[config.mk]
export PLATFORM = asap7
export DESIGN_NAME = mult_seq_ctrl_flat
export DESIGN_NICKNAME = d
export VERILOG_FILES = /design/src/rtl/mult_seq_ctrl_if.sv /design/src/rtl/mult_seq_ctrl.sv /design/src/flat_wrapper.sv
export SDC_FILE = /design/constraint.sdc
export NUM_CORES = 1
export LEC_CHECK = 0
export BUFFER_PORTS_ARGS = -buffer_cell BUFx2_ASAP7_75t_R
export CAP_MARGIN = 10
export CORE_MARGIN = 1
export CORE_UTILIZATION = 50
export CORNER = BC
export DETAILED_ROUTE_END_ITERATION = 7
export GPL_ROUTABILITY_DRIVEN = 0
export PLACE_DENSITY = 0.69
export SETUP_SLACK_MARGIN = 40.0
export SYNTH_ARGS = -nofsm -noshare
export SYNTH_HDL_FRONTEND = slang
export SYNTH_SLANG_ARGS = --single-unit
[constraint.sdc]
# times in ps, capacitances in fF
create_clock -name clk -period 310 [get_ports clk]
set_input_delay 93 -clock clk [delete_from_list [all_inputs] [get_ports clk]]
set_output_delay 93 -clock clk [all_outputs]
set_load 1 [all_outputs]
[src/rtl/mult_seq_ctrl_if.sv]
// -----------------------------------------------------------------------------
// mult_seq_ctrl_if
//   Handshake/data bundle between a requester (board wrapper, test FSM) and the
//   sequenced shift-and-add multiplier.
//
//   start   : requester -> multiplier, operation request
//   a, b    : requester -> multiplier, multiplicand / multiplier operands
//   busy    : multiplier -> requester, high while an operation is in flight
//   done    : multiplier -> requester, one-cycle pulse when product is valid
//   product : multiplier -> requester, a*b, held until the next result
//   op_a/b  : multiplier -> requester, operands latched at start acceptance
//
//   master modport = requester side, slave modport = multiplier side.
// -----------------------------------------------------------------------------
interface mult_seq_ctrl_if #(
    parameter int WIDTH = 4
);
    logic                   start;
    logic [WIDTH-1:0]       a;
    logic [WIDTH-1:0]       b;
    logic                   busy;
    logic                   done;
    logic [2*WIDTH-1:0]     product;
    logic [WIDTH-1:0]       op_a;
    logic [WIDTH-1:0]       op_b;

    modport master (
        output start, a, b,
        input  busy, done, product, op_a, op_b
    );

    modport slave (
        input  start, a, b,
        output busy, done, product, op_a, op_b
    );
endinterface

[src/rtl/mult_seq_ctrl.sv]
// -----------------------------------------------------------------------------
// mult_seq_ctrl
//   Sequenced shift-and-add multiplier. One FSM drives a single 2*WIDTH-bit
//   accumulator and adder; a*b is produced after exactly WIDTH iterations.
//   Feeds the seven-segment path: product nibbles and the latched operands.
//
//   Ports:
//     clk   : system clock, rising-edge active
//     reset : asynchronous, active-high; clears all state and outputs
//     bus   : mult_seq_ctrl_if.slave
//               start/a/b in; busy/done/product/op_a/op_b out
//
//   Timing (start accepted at edge E0):
//     E1..EW   one iteration per edge, product loaded at EW
//     EW..EW+1 done high for one cycle
//     EW+1     back to IDLE; next start accepted at EW+2 at the earliest
// -----------------------------------------------------------------------------
module mult_seq_ctrl #(
    parameter int WIDTH = 4
) (
    input  logic            clk,
    input  logic            reset,
    mult_seq_ctrl_if.slave  bus
);

    localparam int PW    = 2 * WIDTH;
    localparam int CNT_W = $clog2(WIDTH + 1);

    typedef enum logic [1:0] {
        IDLE = 2'd0,
        RUN  = 2'd1,
        DONE = 2'd2
    } state_t;

    state_t             state;
    state_t             state_nxt;

    logic [PW-1:0]      acc;
    logic [PW-1:0]      acc_nxt;
    logic [PW-1:0]      mcand;
    logic [WIDTH-1:0]   mplier;
    logic [CNT_W-1:0]   count;
    logic [PW-1:0]      product_r;
    logic [WIDTH-1:0]   op_a_r;
    logic [WIDTH-1:0]   op_b_r;

    logic               accept;
    logic               last_iter;

    // Partial product selected by the current low multiplier bit.
    function automatic logic [PW-1:0] partial(input logic [PW-1:0] m,
                                              input logic         sel);
        return sel ? m : '0;
    endfunction

    // Sum of 2*WIDTH bits never overflows: a*b < 2^(2*WIDTH).
    assign acc_nxt = acc + partial(mcand, mplier[0]);

    // ---- state register ----
    always_ff @(posedge clk or posedge reset) begin
        if (reset) begin
            state <= IDLE;
        end else begin
            state <= state_nxt;
        end
    end

    // ---- next-state decode ----
    always_comb begin
        state_nxt = state;
        accept    = 1'b0;
        last_iter = 1'b0;
        case (state)
            IDLE: begin
                if (bus.start) begin
                    accept    = 1'b1;
                    state_nxt = RUN;
                end
            end
            RUN: begin
                // No early exit on mplier==0: latency stays fixed at WIDTH.
                if (count == CNT_W'(WIDTH - 1)) begin
                    last_iter = 1'b1;
                    state_nxt = DONE;
                end
            end
            DONE: begin
                state_nxt = IDLE;
            end
            default: begin
                state_nxt = IDLE;
            end
        endcase
    end

    // ---- datapath: operand capture, iteration, result load ----
    always_ff @(posedge clk or posedge reset) begin
        if (reset) begin
            acc       <= '0;
            mcand     <= '0;
            mplier    <= '0;
            count     <= '0;
            product_r <= '0;
            op_a_r    <= '0;
            op_b_r    <= '0;
        end else if (accept) begin
            acc    <= '0;
            mcand  <= {{WIDTH{1'b0}}, bus.a};
            mplier <= bus.b;
            count  <= '0;
            op_a_r <= bus.a;
            op_b_r <= bus.b;
        end else if (state == RUN) begin
            acc    <= acc_nxt;
            mcand  <= mcand << 1;
            mplier <= mplier >> 1;
            count  <= count + 1'b1;
            if (last_iter) begin
                product_r <= acc_nxt;
            end
        end
    end

    // ---- Moore outputs ----
    assign bus.busy    = (state == RUN) || (state == DONE);
    assign bus.done    = (state == DONE);
    assign bus.product = product_r;
    assign bus.op_a    = op_a_r;
    assign bus.op_b    = op_b_r;

endmodule

[src/flat_wrapper.sv]
// flat-port wrapper written by rule: the top's interface ports become plain ports
module mult_seq_ctrl_flat 
#(
    parameter int WIDTH = 4
)
  (clk, reset, bus_start, bus_a, bus_b, bus_busy, bus_done, bus_product, bus_op_a, bus_op_b);
  mult_seq_ctrl_if #(.WIDTH(WIDTH)) bus_i ();
  input  logic clk;
  input  logic reset;
  input wire logic [$bits(bus_i.start)-1:0] bus_start;
  input wire logic [$bits(bus_i.a)-1:0] bus_a;
  input wire logic [$bits(bus_i.b)-1:0] bus_b;
  output wire logic [$bits(bus_i.busy)-1:0] bus_busy;
  output wire logic [$bits(bus_i.done)-1:0] bus_done;
  output wire logic [$bits(bus_i.product)-1:0] bus_product;
  output wire logic [$bits(bus_i.op_a)-1:0] bus_op_a;
  output wire logic [$bits(bus_i.op_b)-1:0] bus_op_b;
  assign bus_i.start = bus_start;
  assign bus_i.a = bus_a;
  assign bus_i.b = bus_b;
  assign bus_busy = bus_i.busy;
  assign bus_done = bus_i.done;
  assign bus_product = bus_i.product;
  assign bus_op_a = bus_i.op_a;
  assign bus_op_b = bus_i.op_b;
  mult_seq_ctrl #(.WIDTH(WIDTH)) u_core (.clk(clk), .reset(reset), .bus(bus_i));
endmodule
-- Word level (Yosys, flattened, before mapping)
Cells that the tools add are included.
- bits in registers: 41
- input port bits: 11
- logic and storage cells: 37
- output and inout bits: 18
- eq/ne operators: 5
- muxes and demuxes: 16
- $add $sub $neg: 2
- bitwise operators: 1
- reduce and logical (&&, ||, !) cells: 5
- operator list (cell ; count):
    two-way mux 8 bit ; 5
    adder 8 bit ; 1
    two-way mux 4 bit ; 2
    two-way mux 3 bit ; 2
    two-way mux 1 bit ; 4
    two-way mux 2 bit ; 2
    case mux 2 bit (2 select lines) ; 1
    adder 3 x 1 -> 3 bit (second input constant) ; 1
    equality test 3 x 2 -> 1 bit (second input constant) ; 1
    AND reduction 3 bit ; 1
    equality test 2 x 1 -> 1 bit (second input constant) ; 1
    equality test 2 bit (second input constant) ; 1
    zero test 2 bit ; 1
    inequality test 2 x 1 -> 1 bit (second input constant) ; 1
    inequality test 2 bit (second input constant) ; 1
    AND reduction 2 bit ; 1
    nonzero test 2 bit ; 1
    logical OR 1 bit ; 1
    inverter 1 bit ; 1

-- Logic depth before layout (Yosys ltp)
Gate-level depths: netlist (run 1).
- depth in word-level cells: 4
- gate-level depth with buffers: 11
- gate-level depth less buffers: 9

-- Worst setup path before layout (run 1)
Ideal clock, no wire load.
- kind: register to register
- start: register u_core.mplier[0]
- end: register u_core.acc[6]
- data arrival time: 257.9 ps
- setup time: 5.7 ps
- period minus slack after synthesis: 263.7 ps
- data required time: 304.3 ps
- cell stages (with the launch flop): 12
- setup slack: 46.3 ps
- buffers on the path: 2
- cells stage by stage: DFFASRHQNx1 -> BUFx3 -> BUFx2 -> OR2x2 -> FAx1 -> INVx1 -> AO21x1 -> AO21x1 -> OA21x2 -> OA22x2 -> XNOR2x1 -> AO32x1
- cells in the longest elaborated chain, start to end: 4
- ends and longest elaborated chain (item ; RTL line ; text):
    start, declared ; mult_seq_ctrl.sv:41 ; logic [WIDTH-1:0] mplier;
    start signal, assigned ; mult_seq_ctrl.sv:109 ; mplier <= bus.b;
    start signal, assigned ; mult_seq_ctrl.sv:116 ; mplier <= mplier >> 1;
    two-way mux 8 bit ; mult_seq_ctrl.sv:53 ; return sel ? m : '0;
    adder 8 bit ; mult_seq_ctrl.sv:57 ; assign acc_nxt = acc + partial(mcand, mplier[0]);
    two-way mux 8 bit ; mult_seq_ctrl.sv:113 ; end else if (state == RUN) begin
    two-way mux 8 bit ; mult_seq_ctrl.sv:106 ; end else if (accept) begin
    end signal, assigned ; mult_seq_ctrl.sv:114 ; acc <= acc_nxt;
    end, declared ; mult_seq_ctrl.sv:38 ; logic [PW-1:0] acc;
Every way passes these cells. The select of a mux whose other input is x is not followed.
A chain may end at the register's enable or synchronous reset.

-- Worst setup path in the final report (run 1)
- start: register u_core.state[0]
- end: output bus_busy
- cells in the longest elaborated chain, start to end: 2
- elaborated cells on any way between the ends: 3
- those cells by class: eq/ne: 2; reduce/logical: 1
- ends and longest elaborated chain (item ; RTL line ; text):
    start, declared ; mult_seq_ctrl.sv:35 ; state_t state;
    start signal, assigned ; mult_seq_ctrl.sv:64 ; state <= state_nxt;
    equality test 2 x 1 -> 1 bit or equality test 2 bit (tied branches) ; mult_seq_ctrl.sv:125 ; assign bus.busy = (state == RUN) || (state == DONE);
    logical OR 1 bit (*) ; mult_seq_ctrl.sv:125 ;
    end, declared ; flat_wrapper.sv:13 ; output wire logic [$bits(bus_i.busy)-1:0] bus_busy;
Every way passes the cells marked *; elsewhere a longest branch is shown, timed or not.

==> impl_metrics.toml, run 1 <==
[sta]
hold_violations = 0
worstMarginPinSlew_ps = 107
whs_ps = 48.1
finalSetupTns_ps = 0
fin_worst_skew_ps = 4.28
finalCriticalPeriod_ps = 261
final_max_slew_viol_count = 0
finalCritPeriodShare_pct = 84.1
slew_headroom_pct = 66.5
setup_viol = 0
max_freq_mhz = 3830
grt_setup_unrepaired = "false"

[global_routing]
grt_max_degree = 42
grt_pass1_vias = 2176
overflow = 0
global_route.usage.total_pct = 7.27
grt_first_pass_wirelength_um = 1020

[clock_tree]
tritoncts = "built"
clk_path_buf_depth = 2
root_buffer = "BUFx2"
clk_latency_ps = 41
numCtsBuffers = 5
cts_sinks = 41
htree_levels = 2
clk_pin_slew_ps = 30

[drt]
wl_per_cell_um = 1.65
vias = 2372
drc = 0
first_iter_violations = 71
finalWirelength_um = 610
avgViaCountPerCell = 6.41
drtPass1Iterations = 2
antenna_left = 0

[logic_synthesis]
yosysSeqAreaShare_pct = 45.1
synthTopCellsByCount = "41 x DFFASRHQNx1, 34 x INVx1, 18 x AO21x1, 17 x OR2x2, 16 x OA21x2"
synth_flop_cell = "DFFASRHQNx1"
netlist_area_um2 = 34.5
synth_cells = 244
ys_top_cells_by_area = "DFFASRHQNx1 45%, OA21x2 4.7%, XNOR2x2 4.6%, AO21x1 4.6%, INVx1 4.3%"
ys_warn_count = 1
ys_ff_latch = 41
syn_area_per_cell_um2 = 0.141
post-synth-top-area-fraction_pct = 45.1
async_flop_share_pct = 100
yosysTopAreaCell = "DFFASRHQNx1"
synth.most_common_cell = "DFFASRHQNx1"
synth_cell_type_count = 35

[layout]
fin_area_um2 = 39.8
regArea_um2 = 15.5
nFillCells = 376
finish.utilization_pct = 59.4
nets = 321
multiInputGateArea_um2 = 16.0
drive_gt1_share_pct = 33.9
synthToLayoutAreaGrowth_pct = 15.3
antenna_cells = 0

[power_and_ir_drop]
power_density_mw_per_mm2 = 29200
leakagePower_nw = 19.3
peakVddDrop_v = 0.00521

[setup_path]
arrival_ps = 168
r2r_setup_slack_ps = 59
critPathCaptureType = "output pin"
path_class = "flop to output pin"
critPathLaunchType = "flop"
crit_required_ps = 217
critPathMaxFanout = 11

[die]
die_y_um = 10.3
ioPinCount = 29
die_x_um = 10.3
rows = 30
core_area_um2 = 66.9
initial_core_util_pct = 51.5
fp.dieArea_um2 = 106

[placement]
dp_hpwl_um = 429
placed_area_um2 = 39.1
portBuffers = 28

[run_status]
status = "finished, final reports clean"

[hold_path]
hold_class = "flop to flop"

[flow_run]
cap_violations = 0
[kinds of logic after synthesis]
family	after synthesis	synth area share, %
AND/OR/NAND/NOR	72	18.9
AO/OA/AOI/OAI	63	19.7
buffers and inverters	50	8.37
flip-flops	41	45.1
XOR/XNOR	13	6.13
adder cells (fa/ha/maj)	4	1.73
other	1	0.127
[cell usage in the layout, fill, tap and decap left out, types with 2 or more instances in the layout]
| cell type | synthesis | layout |
|---|---|---|
| OR2x2 | 17 | 17 |
| BUFx3 | 3 | 6 |
| NOR2x1 | 11 | 11 |
| AO221x1 | 4 | 4 |
| MAJx2 | 3 | 3 |
| OR4x1 | 3 | 3 |
| DFFASRHQNx1 | 41 | 41 |
| AND2x2 | 10 | 10 |
| OA211x2 | 2 | 2 |
| OR3x1 | 13 | 13 |
| AO32x1 | 7 | 7 |
| AOI21x1 | 3 | 3 |
| AND3x1 | 6 | 6 |
| NAND2x1 | 7 | 7 |
| OA21x2 | 16 | 16 |
| OAI21x1 | 9 | 9 |
| XNOR2x1 | 2 | 2 |
| TIEHIx1 | 1 | 41 |
| BUFx2 | 10 | 34 |
| AO21x1 | 18 | 18 |
| INVx1 | 34 | 34 |
| XNOR2x2 | 10 | 10 |
[layout make-up]
cell class,count,share of cell area (%)
multi-input combinational,152,40.3
sequential,41,39.1
clock inverter,2,0.440
clock buffer,6,1.10
tie,41,4.51
tap,60,4.40
timing repair buffer,34,6.45
inverter,34,3.74
[per-stage QoR]
stage	cells	power [W]	worst slack, ps
after CTS	370	0.00117	48.0
final	370	0.00116	49.2
after detailed placement	361	0.00106	63.4
after global placement	361	0.00106	66.7
after floorplan	284	0.000986	46.3
after global routing	370	0.00121	42.3
[layer usage]
metal | wire [um] | share of wire (%) | vias up | global-route usage (%)
M1 | - | - | 892 | -
M2 | 240 | 39 | 1327 | 17.3
M3 | 292 | 48 | 129 | 14.0
M4 | 56 | 9.2 | 24 | 1.87
M5 | 20 | 3.3 | 0 | 2.41
M6 | 0 | 0 | 0 | 0
M7 | 0 | 0 | - | 0
[report_power, final]
| part | internal [W] | leakage, nW | switching [W] |
|---|---|---|---|
| sequential | 0.000323 | 4.69 | 0.0000937 |
| combinational | 0.000341 | 14.3 | 0.000304 |
| clock | 0.0000307 | 0.391 | 0.0000694 |
[flip-flops by register name, indices dropped and copies added (netlist names)]
signal / flops
u_core.mcand: 8
u_core.count: 3
u_core.bus.op_b: 4
u_core.state: 2
u_core.mplier: 4
u_core.bus.product: 8
u_core.bus.op_a: 4
u_core.acc: 8
[critical path, stage by stage (launching register included)]
cell and delay, ps:
DFFASRHQNx1 47, INVx1 11, BUFx3 22, NOR2x1 14, OR2x2 18, BUFx2 14
[what timing repair did]
| action | in CTS | in global routing |
|---|---|---|
| setup endpoints to repair | 1 | 0 |
| gates resized for setup | 0 | 0 |
| setup buffers | 1 | 0 |
| endpoints found under the hold margin | 0 | 0 |
| hold buffers | 0 | 0 |
[worst paths after layout]
path | from | to | depth (start not counted)
max in group asynchronous | reset | u_core.mcand[5] | 3
worst max-delay path | u_core.state[0] | bus_busy | 5
worst min register to register | u_core.acc[0] | u_core.acc[0] | 1
min in group asynchronous | reset | u_core.bus.product[0] | 3
worst max register to register | u_core.mcand[0] | u_core.acc[6] | 9
worst min-delay path | u_core.acc[0] | u_core.acc[0] | 1
Power figures use the tool's default switching activity.
==> run 2: changes to the inputs <==
==> constraint.sdc (replaced) <==
# times in ps, capacitances in fF
create_clock -name clk -period 265 [get_ports clk]
set_input_delay 79.5 -clock clk [delete_from_list [all_inputs] [get_ports clk]]
set_output_delay 79.5 -clock clk [all_outputs]
set_load 1 [all_outputs]
==> run 2 against run 1 <==
- sequential cell count unchanged
- clock-buffer cell count rose by 1
- cell area rose by 3.6%
- critical path depth grew 4
- total power grew 22%
- combinational power increased by 30%
- die area did not move
- register-to-register slack lost 19 ps
- clock power rose by 18%
- critical endpoint is now u_core.acc[6]
- cell count rose by 3.8%
- global-route usage is 0.071 points higher
- setup slack got worse by 9.2 ps
==> impl_metrics.toml, run 2 (synthesized netlist as in run 1, its figures left out) <==
[run_status]
status = "finished, final reports clean"

[setup_path]
critPathCaptureType = "flop"
r2r_end = "u_core.acc[6]"
startpoint = "u_core.mcand[0]"
r2r_setup_slack_ps = 40
rr_worst_depth = 9
crit_path_end = "u_core.acc[6]"
crit_required_ps = 301
critPathMaxFanout = 3
critPathLaunchType = "flop"
path_class = "flop to flop"
arrival_ps = 261
r2r-start = "u_core.mcand[0]"

[drt]
first_iter_violations = 52
drt-m2-wl_um = 235
antenna_left = 0
wl_per_cell_um = 1.64
drtPass1Iterations = 4
wl_m4_um = 51
route.m3.wl_um = 319
avgViaCountPerCell = 6.36
vias = 2442
finalWirelength_um = 628
drc = 0

[layout]
regArea_um2 = 15.5
nFillCells = 378
drive_gt1_share_pct = 37.0
nets = 336
antenna_cells = 0
multiInputGateArea_um2 = 16.1
final_cell_count_no_fill = 384
finish.utilization_pct = 61.6
fin_area_um2 = 41.2
layout_common_cells = "41 x DFFASRHQNx1, 41 x TIEHIx1, 34 x BUFx2"
synthToLayoutAreaGrowth_pct = 19.4

[global_routing]
grt_max_degree = 42
grt_pass1_vias = 2187
overflow = 0
grt_first_pass_wirelength_um = 1020
global_route.usage.total_pct = 7.35

[sta]
finalSetupTns_ps = 0
setup_viol = 0
worstMarginPinSlew_ps = 101
final_max_slew_viol_count = 0
slew_headroom_pct = 68.4
max_freq_mhz = 4440
whs_ps = 48.3
hold_violations = 0
fin_worst_skew_ps = 3.24
finalCriticalPeriod_ps = 225
finalCritPeriodShare_pct = 84.9
grt_setup_unrepaired = "true"

[die]
initial_core_util_pct = 51.5
rows = 30
core_area_um2 = 66.9
fp.dieArea_um2 = 106
die_x_um = 10.3
ioPinCount = 29
die_y_um = 10.3

[flow_run]
cap_violations = 0

[power_and_ir_drop]
p_clk_share_pct = 8.3
pwr-share-comb_pct = 59.1
switching_power_w = 0.000553
peakVddDrop_v = 0.00703
internal_power_w = 0.000870
power_frac_seq_pct = 32.6
power_density_mw_per_mm2 = 34500
swShare_pct = 38.9
leakagePower_nw = 21.0

[clock_tree]
clk_path_buf_depth = 2
clk_pin_slew_ps = 25
clk_latency_ps = 39
numCtsBuffers = 5
tritoncts = "built"
root_buffer = "BUFx2"
cts_sinks = 41
htree_levels = 2
hold_buffers = 0

[hold_path]
hold_class = "flop to flop"

[placement]
portBuffers = 28
dp_hpwl_um = 441
placed_area_um2 = 39.5
dpl.cell_count = 366
[run 2: layer usage]
metal  GRT usage (%)  up-vias  share of wire [%]
M3              14.8      126                 51
M2              16.7     1368                 37
M1                 -      921                  -
M5              2.45        0                3.5
M7                 0        -                  0
M6                 0        0                  0
M4              1.91       27                8.1
[run 2: worst min path at each step]
stage / startpoint / end / depth (start not counted)
2_1_floorplan: u_core.acc[0] / u_core.acc[0] / 1
3_3_place_gp: u_core.acc[0] / u_core.acc[0] / 1
3_5_place_dp: u_core.acc[0] / u_core.acc[0] / 1
4_1_cts: u_core.mplier[1] / u_core.mplier[1] / 2
5_1_grt: u_core.mcand[6] / u_core.mcand[7] / 1
6_report: u_core.mcand[6] / u_core.mcand[7] / 1
[run 2: worst max-delay path, cell delays in order (launching register included)]
cell	delay, ps
DFFASRHQNx1	48
OR3x2	31
FAx1	21
INVx1	16
AO21x1	17
AO21x1	15
OA21x2	14
OA22x2	19
XNOR2x1	16
AO32x1	23
[run 2: power groups by stage]
stage | Sequential [W] | Combinational, W | Clock, W
2_1_floorplan | 0.000455 | 0.000715 | 0
3_3_place_gp | 0.000487 | 0.000772 | 0
3_5_place_dp | 0.000488 | 0.000775 | 0
4_1_cts | 0.000466 | 0.000826 | 0.000121
5_1_grt | 0.000471 | 0.000875 | 0.000126
6_report | 0.000464 | 0.000841 | 0.000118
[run 2: what timing repair did]
| item | 4_1_cts | 5_1_grt |
|---|---|---|
| hold endpoints to repair | 0 | 0 |
| resized for setup | 3 | 2 |
| setup buffers | 9 | 2 |
| pin swaps | 6 | 3 |
| endpoints found under the setup margin | 6 | 7 |
[run 2: cell type report]
class | count | area share (%)
Clock buffer | 7 | 1.49
Inverter | 34 | 3.68
Multi-Input combinational cell | 152 | 39.0
Sequential cell | 41 | 37.7
Tap cell | 60 | 4.25
Tie cell | 41 | 4.35
Timing Repair Buffer | 49 | 9.48
[run 2: stage by stage]
stage	worst slack, ps	total power [W]
3_3_place_gp	32.9	0.00126
5_1_grt	31.7	0.00147
2_1_floorplan	15.7	0.00117
3_5_place_dp	30.2	0.00126
6_report	40.0	0.00142
4_1_cts	38.3	0.00141
==> run 3: changes to the inputs <==
--- a/config.mk
+++ b/config.mk
@@ -12,7 +12,7 @@
 export CORNER = BC
 export DETAILED_ROUTE_END_ITERATION = 7
 export GPL_ROUTABILITY_DRIVEN = 0
-export PLACE_DENSITY = 0.69
+export PLACE_DENSITY = 0.72
 export SETUP_SLACK_MARGIN = 40.0
 export SYNTH_ARGS = -nofsm -noshare
 export SYNTH_HDL_FRONTEND = slang
==> constraint.sdc (replaced) <==
# times in ps, capacitances in fF
create_clock -name clk -period 205 [get_ports clk]
set_input_delay 61.5 -clock clk [delete_from_list [all_inputs] [get_ports clk]]
set_output_delay 61.5 -clock clk [all_outputs]
set_load 1 [all_outputs]
==> run 3 against run 2 <==
- the run now ends with negative setup slack unresolved
- first-iteration DRC count down 15%
- sequential share of layout area down 2.9 points
- sequential cell count unchanged
- sequential power up 24%
- setup slack worse by 60 ps
- largest power group unchanged
==> impl_metrics.toml, run 3 (synthesized netlist as in run 1, its figures left out) <==
[run_status]
status = "finished, violations left"
violations = "negative setup slack"

[sta]
worst_slack_ps = -20.1
slew_headroom_pct = 71.1
finalCritPeriodShare_pct = 110
whs_ps = 32.0
final_max_slew_viol_count = 0
finalCriticalPeriod_ps = 225
hold_violations = 0
worstMarginPinSlew_ps = 92.4
setup_viol = 11
fin_worst_skew_ps = 4.25
max_freq_mhz = 4440
grt_setup_unrepaired = "true"
finalSetupTns_ps = -125

[die]
fp.dieArea_um2 = 106
core_area_um2 = 66.9
ioPinCount = 29
die_y_um = 10.3
rows = 30
initial_core_util_pct = 51.5
die_x_um = 10.3

[setup_path]
crit_path_end = "u_core.acc[6]"
crit_required_ps = 233
path_class = "flop to flop"
arrival_ps = 253
startpoint = "u_core.mplier[0]"
rr_worst_depth = 9
r2r_setup_slack_ps = -20
critPathLaunchType = "flop"
critPathCaptureType = "flop"
r2r-start = "u_core.mplier[0]"
r2r_end = "u_core.acc[6]"
critPathMaxFanout = 3

[power_and_ir_drop]
leakagePower_nw = 24.8
internal_power_w = 0.00127
peakVddDrop_v = 0.0102
power_w = 0.00204
swShare_pct = 37.9
switching_power_w = 0.000772
power_frac_seq_pct = 28.2
pwr-share-comb_pct = 64.4
power_density_mw_per_mm2 = 45600
p_clk_share_pct = 7.3

[global_routing]
gr-max-usage-layer = "M2"
m2_usage_pct = 17.2
grtUsagem3_pct = 15.9
grt_first_pass_wirelength_um = 1080
grtUsagem4_pct = 2.10
overflow = 0
grt_max_degree = 42
global_route.usage.total_pct = 7.84
grt_pass1_vias = 2401

[layout]
synthToLayoutAreaGrowth_pct = 29.5
antenna_cells = 0
layout_commonest_cell = "BUFx3"
layout_common_cells = "63 x BUFx3, 41 x DFFASRHQNx1, 41 x TIEHIx1"
final_cell_count_no_fill = 415
nFillCells = 381
nets = 366
drive_gt1_share_pct = 43.4

[clock_tree]
clk_latency_ps = 41
htree_levels = 2
clk_pin_slew_ps = 29
numCtsBuffers = 5
cts_sinks = 41
hold_buffers = 0
tritoncts = "built"
root_buffer = "BUFx2"
clk_path_buf_depth = 2

[drt]
vias = 2517
drc = 0
first_iter_violations = 44
antenna_left = 0
drtPass1Iterations = 3
finalWirelength_um = 650
wl_per_cell_um = 1.57
avgViaCountPerCell = 6.07

[placement]
dpl.cell_count = 387
portBuffers = 28
post-place-ws_ps = -15.7
dp_hpwl_um = 470

[hold_path]
hold_class = "primary input to flop"
whs_path_depth = 2

[flow_run]
cap_violations = 0
==> run 3: cell count changes in the layout (fill, tap and decap cells not counted), moves of 2 or more <==
| cell | before | now |
|---|---|---|
| BUFx3 | 20 | 63 |
| BUFx2 | 34 | 16 |
| BUFx6f | 0 | 4 |
| INVx4 | 0 | 2 |
==> run 3: final cells by class <==
class	instances	area, um^2	share of cell area, %
well taps	60	1.75	3.92
multi-input cells	152	16.3	36.6
clock inverters	2	0.175	0.392
repair buffers	79	7.06	15.8
flip-flops and latches	41	15.5	34.8
clock buffers	6	0.437	0.979
inverters	34	1.57	3.52
tie cells	41	1.79	4.01
==> run 3: power by group through the flow <==
stage / clock network (W) / logic (W) / registers (W)
finish: 0.000149 / 0.00131 / 0.000576
detailed placement: 0 / 0.00114 / 0.000592
CTS: 0.000151 / 0.00128 / 0.000576
global route: 0.000159 / 0.00137 / 0.000583
floorplan: 0 / 0.000938 / 0.000589
global placement: 0 / 0.00113 / 0.000589
==> run 3: through the flow <==
| stage | utilization, % | area (um^2) |
|---|---|---|
| after floorplan | - | 36.7 |
| after global placement | 61.8 | 41.4 |
| after detailed placement | 61.8 | 41.4 |
| after CTS | 65.9 | 44.1 |
| after global routing | 66.8 | 44.7 |
| final | 66.8 | 44.7 |
==> run 3: worst min path at each step <==
stage,start,slack (ps),endpoint
4_1_cts,bus_b[0],31,u_core.mplier[0]
6_report,bus_b[0],32,u_core.mplier[0]
2_1_floorplan,u_core.acc[0],44,u_core.acc[0]
3_5_place_dp,u_core.mplier[1],48,u_core.mplier[1]
5_1_grt,bus_b[0],30,u_core.mplier[0]
3_3_place_gp,u_core.mplier[1],48,u_core.mplier[1]
==> run 3: layer usage <==
metal / up-vias / routed length, um
M1: 981 / -
M5: 0 / 26
M4: 29 / 56
M7: - / 0
M3: 131 / 325
M2: 1376 / 241
M6: 0 / 0
==> run 3: critical path, cell delays in order, from the launching register on <==
cell and delay (ps):
DFFASRHQNx1 49, OR3x2 29, FAx1 23, INVx1 16
AO21x1 19, AO21x1 14, OA21x2 14, OA22x2 20
XNOR2x1 10, AO32x1 18
==> run 3: what timing repair did <==
item | in CTS | in global routing
pin swaps | 3 | 4
setup buffers | 15 | 5
endpoints found under the setup margin | 50 | 46
gates resized for setup | 31 | 6
